[src/rtl/sample_accum_pkg.sv]
// Shared types and constants for the sample accumulator.
// The SATURATE_EN macro (see the top module) selects a saturating sum instead of a wrapping one.
package sample_accum_pkg;

   typedef enum logic [1:0] {
      IDLE,
      ACCUM,
      DONE
   } accum_state_t;

   localparam int unsigned DATA_W = 16;
   localparam logic [DATA_W-1:0] SAT_VAL = 16'hFFFF;

endpackage

[src/rtl/adder_16bit.sv]
// 16-bit unsigned adder with carry-in; overflow is the carry-out of the MSB.
module adder_16bit
   import sample_accum_pkg::*;
(
   input  logic [DATA_W-1:0] a,
   input  logic [DATA_W-1:0] b,
   input  logic              carry_in,
   output logic [DATA_W-1:0] sum,
   output logic              overflow
);

   always_comb begin
      {overflow, sum} = {1'b0, a} + {1'b0, b} + {{DATA_W{1'b0}}, carry_in};
   end

endmodule

[src/rtl/sample_accumulator_16bit.sv]
// Sums NUM_SAMPLES unsigned samples per batch and hands the result over a valid/ready handshake.
// Define SATURATE_EN to clamp the sum at SAT_VAL once any add carries out; otherwise it wraps.
module sample_accumulator_16bit
   import sample_accum_pkg::*;
#(
   parameter int unsigned NUM_SAMPLES = 8
) (
   input  logic              clk,
   input  logic              n_rst,
   input  logic              clear,
   input  logic [DATA_W-1:0] in_data,
   input  logic              in_valid,
   output logic              in_ready,
   output logic [DATA_W-1:0] acc_sum,
   output logic              acc_overflow,
   output logic              out_valid,
   input  logic              out_ready
);

   localparam int unsigned CW = $clog2(NUM_SAMPLES + 1);
   localparam logic [CW:0] LAST = (CW + 1)'(NUM_SAMPLES);

   accum_state_t      state_q, state_d;
   logic [DATA_W-1:0] acc_q, acc_d;
   logic              ovf_q, ovf_d;
   logic [CW-1:0]     count_q, count_d;

   logic [DATA_W-1:0] add_sum;
   logic              add_carry;
   logic [DATA_W-1:0] add_val;
   logic [CW:0]       count_inc;

   adder_16bit u_adder (
      .a        (acc_q),
      .b        (in_data),
      .carry_in (1'b0),
      .sum      (add_sum),
      .overflow (add_carry)
   );

`ifdef SATURATE_EN
   // Once the batch has carried out, stay pinned at the saturation value.
   assign add_val = (ovf_q | add_carry) ? SAT_VAL : add_sum;
`else
   assign add_val = add_sum;
`endif

   assign count_inc = {1'b0, count_q} + {{CW{1'b0}}, 1'b1};

   always_comb begin
      state_d = state_q;
      acc_d   = acc_q;
      ovf_d   = ovf_q;
      count_d = count_q;
      if (clear) begin
         state_d = IDLE;
         acc_d   = '0;
         ovf_d   = 1'b0;
         count_d = '0;
      end else begin
         case (state_q)
            IDLE, ACCUM: begin
               if (in_valid) begin
                  acc_d   = add_val;
                  ovf_d   = ovf_q | add_carry;
                  count_d = count_inc[CW-1:0];
                  state_d = (count_inc == LAST) ? DONE : ACCUM;
               end
            end
            DONE: begin
               if (out_ready) begin
                  state_d = IDLE;
                  acc_d   = '0;
                  ovf_d   = 1'b0;
                  count_d = '0;
               end
            end
            default: state_d = IDLE;
         endcase
      end
   end

   always_ff @(posedge clk or negedge n_rst) begin
      if (!n_rst) begin
         state_q <= IDLE;
         acc_q   <= '0;
         ovf_q   <= 1'b0;
         count_q <= '0;
      end else begin
         state_q <= state_d;
         acc_q   <= acc_d;
         ovf_q   <= ovf_d;
         count_q <= count_d;
      end
   end

   assign in_ready     = (state_q != DONE);
   assign out_valid    = (state_q == DONE);
   assign acc_sum      = acc_q;
   assign acc_overflow = ovf_q;

endmodule

[config.mk]
export PLATFORM = ihp-sg13g2
export DESIGN_NAME = sample_accumulator_16bit
export DESIGN_NICKNAME = d
export VERILOG_FILES = /design/src/rtl/sample_accum_pkg.sv /design/src/rtl/adder_16bit.sv /design/src/rtl/sample_accumulator_16bit.sv
export SDC_FILE = /design/constraint.sdc
export NUM_CORES = 1
export LEC_CHECK = 0
export ABC_AREA = 1
export CORE_ASPECT_RATIO = 1.5
export CORE_MARGIN = 20
export CORE_UTILIZATION = 40
export CTS_CLUSTER_SIZE = 7
export DETAILED_ROUTE_END_ITERATION = 8
export DONT_BUFFER_PORTS = 1
export MAX_ROUTING_LAYER = Metal4
export PLACE_DENSITY = 0.57
export SYNTH_ARGS = -nofsm -noshare
export SYNTH_HDL_FRONTEND = slang
export SYNTH_SLANG_ARGS = --single-unit
[constraint.sdc]
create_clock -name clk -period 3.6 [get_ports clk]
set_input_delay 0.18 -clock clk [delete_from_list [all_inputs] [get_ports clk]]
set_output_delay 0.18 -clock clk [all_outputs]
set_load 0.05 [all_outputs]
### Word-level counts from Yosys, hierarchy flattened

Cells that the tools add are included.

| storage, ports and cells | value |
|---|---|
| bits in registers | 23 |
| latch bits | 0 |
| RAM bits | 0 |
| bits in read-only memories | 0 |
| input bits | 21 |
| output and inout bits | 19 |
| logic and storage cells | 35 |
| memories | 0 |

| cells by class | value |
|---|---|
| $add $sub $neg | 2 |
| $mul | 0 |
| div/mod/pow operators | 0 |
| order comparisons | 0 |
| equal/unequal tests | 6 |
| shift-type cells | 0 |
| multiplexer cells | 17 |
| bitwise operators | 1 |
| reduce and logical (&&, ||, !) cells | 5 |

Operators by type and width:

| cell | count |
|---|---|
| two-way mux 16 bit | 3 |
| case mux 16 bit (2 select lines) | 1 |
| adder 16 x 16 -> 17 bit | 1 |
| two-way mux 4 bit | 3 |
| two-way mux 2 bit | 4 |
| case mux 4 bit (2 select lines) | 1 |
| adder 4 x 1 -> 5 bit (second input constant) | 1 |
| == test 5 x 4 -> 1 bit (second input constant) | 1 |
| case mux 2 bit (2 select lines) | 1 |
| two-way mux 1 bit | 3 |
| inequality test 3 x 2 -> 1 bit (second input constant) | 1 |
| inequality test 3 bit (second input constant) | 1 |
| AND reduction 3 bit | 1 |
| nonzero test 3 bit | 1 |
| == test 2 x 1 -> 1 bit (second input constant) | 1 |
| == test 2 bit (second input constant) | 1 |
| logical NOT 2 bit | 1 |
| inequality test 2 bit (second input constant) | 1 |
| case mux 1 bit (2 select lines) | 1 |
| AND reduction 2 bit | 1 |
| OR reduction 2 bit | 1 |
| bitwise OR 1 bit | 1 |

### Depth between registers and ports, before layout

| depth | value |
|---|---|
| depth in word-level cells | 6 |
| gate-level depth with buffers | 22 |
| mapped depth without buffers | 22 |

### Cells and area by module

From an unflattened synthesis, not the netlist that was laid out.

| second synthesis, totals | value |
|---|---|
| cell total of the unflattened synthesis | 255 |
| area total of the unflattened synthesis | 3171.6 µm² |

Modules (own cells, without submodules):

| module | times used | cells an instance | area each (µm²) | seq. area each (µm²) |
|---|---|---|---|---|
| sample_accumulator_16bit | 1 | 140 | 2117.4 | 1126.7 |
| adder_16bit | 1 | 115 | 1054.2 | 0.0 |

### Worst setup path before layout

OpenSTA, ideal clock, no wires.

| path | value |
|---|---|
| path type | register to register |
| start | register acc_q[0] (netlist: acc_sum[0]) |
| end | register ovf_q (netlist: acc_overflow) |
| library setup time | 0.118 ns |
| data arrival time | 1.621 ns |
| data required time | 3.482 ns |
| setup slack | 1.861 ns |
| cell stages (with the launch flop) | 21 |
| path buffers | 0 |
| period minus slack after synthesis | 1.739 ns |
| path through | dfrbpq_1 > nand2_2 > o21ai_1 > nand2_2 > nand2_2 > nand2_2 > nand2_2 > nand2_2 > nand3_1 > nand3_1 > nand2_2 > nand2_2 > nand2b_2 > nand3_1 > nand2b_2 > nand3_1 > nand2b_2 > nand4_1 > nand2_1 > nand2_1 > nand2_1 |

| between the ends | value |
|---|---|
| longest elaborated chain between the ends | 5 |

Ends and longest elaborated chain:

| what | RTL line | text |
|---|---|---|
| from (decl) | sample_accumulator_16bit.sv:24 | `logic [DATA_W-1:0] acc_q, acc_d;` |
| from (signal assigned) | sample_accumulator_16bit.sv:86 | `acc_q <= '0;` |
| from (signal assigned) | sample_accumulator_16bit.sv:91 | `acc_q <= acc_d;` |
| adder 16 x 16 -> 17 bit | adder_16bit.sv:13 | `{overflow, sum} = {1'b0, a} + {1'b0, b} + {{DATA_W{1'b0}}, carry_in};` |
| bitwise OR 1 bit | sample_accumulator_16bit.sv:65 | `ovf_d = ovf_q \| add_carry;` |
| two-way mux 1 bit | sample_accumulator_16bit.sv:63 | `if (in_valid) begin` |
| case mux 1 bit (2 select lines) | sample_accumulator_16bit.sv:61 | `case (state_q)` |
| two-way mux 1 bit | sample_accumulator_16bit.sv:55 | `if (clear) begin` |
| to (signal assigned) | sample_accumulator_16bit.sv:92 | `ovf_q <= ovf_d;` |
| to (decl) | sample_accumulator_16bit.sv:25 | `logic ovf_q, ovf_d;` |

Every way passes these cells. The select of a mux whose other input is x is not followed.
A chain may end at the register's enable or synchronous reset.

### Final worst setup path

| path | value |
|---|---|
| start | register state_q[1] |
| end | register acc_q[10] (netlist: acc_sum[10]) |

| between the ends | value |
|---|---|
| elaborated cells between the ends (all ways) | 10 |
| those cells by class | eq/ne (4); mux (2); reduce/logical (4) |

RTL lines:

| what | RTL line | text |
|---|---|---|
| from (decl) | sample_accumulator_16bit.sv:23 | `accum_state_t state_q, state_d;` |
| from (signal assigned) | sample_accumulator_16bit.sv:90 | `state_q <= state_d;` |
| == test 2 bit * | -- |  |
| net out_valid | sample_accumulator_16bit.sv:16 | `output logic out_valid,` |
| inequality test 3 x 2 -> 1 bit (no line), or another cell as far along | -- |  |
| AND reduction 3 bit (no line) / two-way mux 16 bit (equally long branches) | -- |  |

Mark *: on every way through the listed nets, which the timed path passes. The rest lies on a longest branch.

==> impl_metrics.yaml <==
run_status:
  status: "complete, no violations"
detailed_routing:
  routed-wl-metal4_um: 5
  wl_per_cell_um: 22.7
  metal3_length_mm: 2.06
  ant_nets: 0
  vias_per_cell: 5.83
  first_pass_iters: 4
  wl_mm: 5.23
  drc: 0
  wl_metal2_mm: 3.17
  num_vias: 1347
  drt_iter0_markers: 56
clocking:
  tritoncts: "built"
  postCtsHoldBufs: 0
  clockRootBuffer: "buf_4"
  insertion_delay_ps: 190
  cts_buffers: 5
  ctsResizeCount: 0
  cts_buffer_depth: 2
  cts.sinks: 23
  postCtsSetupBuffers: 0
  h-tree-depth: 2
  clk_pin_slew_ps: 50
yosys:
  avgSynthCellArea_sq_um: 12.4
  synth_top_area_share_pct: 40.6
  ys_seq_area_share_pct: 40.6
  syn-cell-area_sq_um: 2770
  synthCells: 224
  ys_ff_latch: 23
  synth_nets: 245
  yosys-top-cells-area: "dfrbpq_1, nand2_1, o21ai_1"
  yosysWarnings: 1
  yosysUniqueCellTypes: 19
  yosys.area.top_type: "dfrbpq_1"
floorplanning:
  die-area_sq_um: 15300
  row_count: 26
  nWellTaps: 0
  ios: 40
  core_sq_um: 6650
  die_x_um: 108
  dieHeight_um: 142
  initial_core_util_pct: 41.7
worst_setup_path:
  critPathRequiredTime_ps: 3680
  arrival_ps: 2250
  critPathBufInv: 4
  slowest_stage: "nor2_1"
  crit_type: "flip-flop to flip-flop"
  critPathMaxStageDelay_ps: 390
  start_kind: "flip-flop"
  critical-path-top-delay-family: "buffers and inverters"
  cp-end-kind: "flip-flop"
  critical_path.cell_chain: "inv_1, nor2_1, inv_1, nor3_1, a21oi_1, o21ai_1, buf_1, nor2_1, buf_1, nand3b_1, o21ai_1"
  critPathMaxFanout: 7
placement:
  hpwl_mm: 4.13
  place_congestion: 0.612
  dpl_cell_area_sq_um: 2760
  dp_cells: 225
  io_buffers: 0
job:
  drv_cap: 0
layout:
  instances_no_fill: 231
  layout_commonest_cell: "nand2_1"
  stdcell_area_sq_um: 2840
  n_antenna_cell: 0
  layout-drive-gt1-share_pct: 8.66
  finalNetCount: 253
  syn2layout_area_growth_pct: 2.49
  mostFrequentLayoutCells: "nand2_1, inv_1, nor2_1"
timing:
  final-setup-viol-count: 0
  finClkSkew_ps: 1.31
  finalHoldViolCount: 0
  tightestPinTransition_ps: 503
  setup_tns_ps: 0
  fin_crit_ps: 2180
  drv_fanout: 0
  post-route-period-util_pct: 60.4
  maxSlewViolCount: 0
  rsz0062_at_grt: "no"
  slew_headroom_pct: 79.9
  clock.fmax_ghz: 0.460
worst_hold_path:
  hold_class: "input pin to async pin"
power_and_ir_drop:
  peakVddDrop_mv: 2.29
  power.net_switching_mw: 0.271
  p_per_area_nw_per_um2: 286
  pwr-share-comb_pct: 21.3
  pwr-share-clk_pct: 13.8
  power_frac_seq_pct: 64.9
  p_int_mw: 0.542
  total_leakage_power_nw: 245
  swShare_pct: 33.3
global_route:
  first_global_vias: 1404
  antenna_found_initial: 0
  grt_pass1_wl_mm: 8.37
  grt_max_degree: 24
  grt-ovfl-total: 0
  grt_usage_pct: 7.02
-- worst paths after layout --
check                      cells past startpoint  slack (ps)                  endpoint              startpoint
max reg2reg                                   11        1420   acc_sum[10]$_DFFE_PN0P_  state_q[1]$_DFFE_PN0P_
min in group clk                               2         120    acc_sum[0]$_DFFE_PN0P_              in_data[0]
max                                           11        1420   acc_sum[10]$_DFFE_PN0P_  state_q[1]$_DFFE_PN0P_
min reg2reg                                    2         300    count_q[3]$_DFFE_PN0P_  count_q[3]$_DFFE_PN0P_
min                                            0          80  acc_overflow$_DFFE_PN0P_                   n_rst
max in group asynchronous                      0        3490    acc_sum[1]$_DFFE_PN0P_                   n_rst
-- state kept, by name, indices dropped and copies added (netlist names) --
register and flops:
acc_overflow 1, acc_sum 16, count_q 4, state_q 2
-- layer usage --
layer   GRT usage [%]  share of wire [%]  vias up
Metal4              0              0.096        0
Metal2           13.6                 61      606
Metal3           7.40                 39        4
Metal1              -                  -      737
Metal5              -                  0        -
-- cells in the mapped netlist --
library cell	number
a21oi_1	15
and2_1	1
buf_1	1
buf_8	1
dfrbpq_1	23
inv_1	30
inv_2	1
nand2_1	55
nand2_2	11
nand2b_1	8
nand2b_2	3
nand3_1	13
nand3b_1	2
nand4_1	2
nor2_1	27
nor2b_1	2
nor3_1	2
o21ai_1	23
xor2_1	4
-- through the flow --
stage / util [%] / setup WS, ps / hold WS, ps / power, mW
finish: 42.7 / 1420 / 82.9 / 0.813
global route: 42.7 / 1220 / 81.5 / 0.860
CTS: 42.7 / 1380 / 96.5 / 0.818
detailed placement: 41.5 / 1390 / 291 / 0.707
global placement: 41.5 / 1490 / 299 / 0.708
floorplan: - / 1860 / 274 / 0.667
-- power groups by stage --
stage | Sequential, mW | Clock [mW] | Combinational, mW
after floorplan | 0.518 | 0 | 0.149
after global placement | 0.535 | 0 | 0.173
after detailed placement | 0.534 | 0 | 0.173
after CTS | 0.531 | 0.114 | 0.174
after global routing | 0.535 | 0.125 | 0.200
final | 0.527 | 0.112 | 0.173
-- worst reg2reg max path: stages, from the launching register on --
cell,delay (ps)
dfrbpq_1,190
inv_1,40
nor2_1,390
inv_1,380
nor3_1,180
a21oi_1,70
o21ai_1,140
buf_1,210
nor2_1,150
buf_1,180
nand3b_1,80
o21ai_1,50
-- area by class of cell --
class	count	area (sq um)
Sequential cell	23	1130
Inverter	31	171
Clock inverter	1	5.44
Fill cell	440	3810
Timing Repair Buffer	3	21.8
Clock buffer	5	72.6
Multi-Input combinational cell	168	1440
-- logic make-up after synthesis --
family	share of synthesized area, %
AO/OA/AOI/OAI	12.4
XOR/XNOR	2.09
buffers and inverters	7.26
flip-flops	40.6
AND/OR/NAND/NOR	37.6
Note: power is estimated with default switching activity, not from simulation.
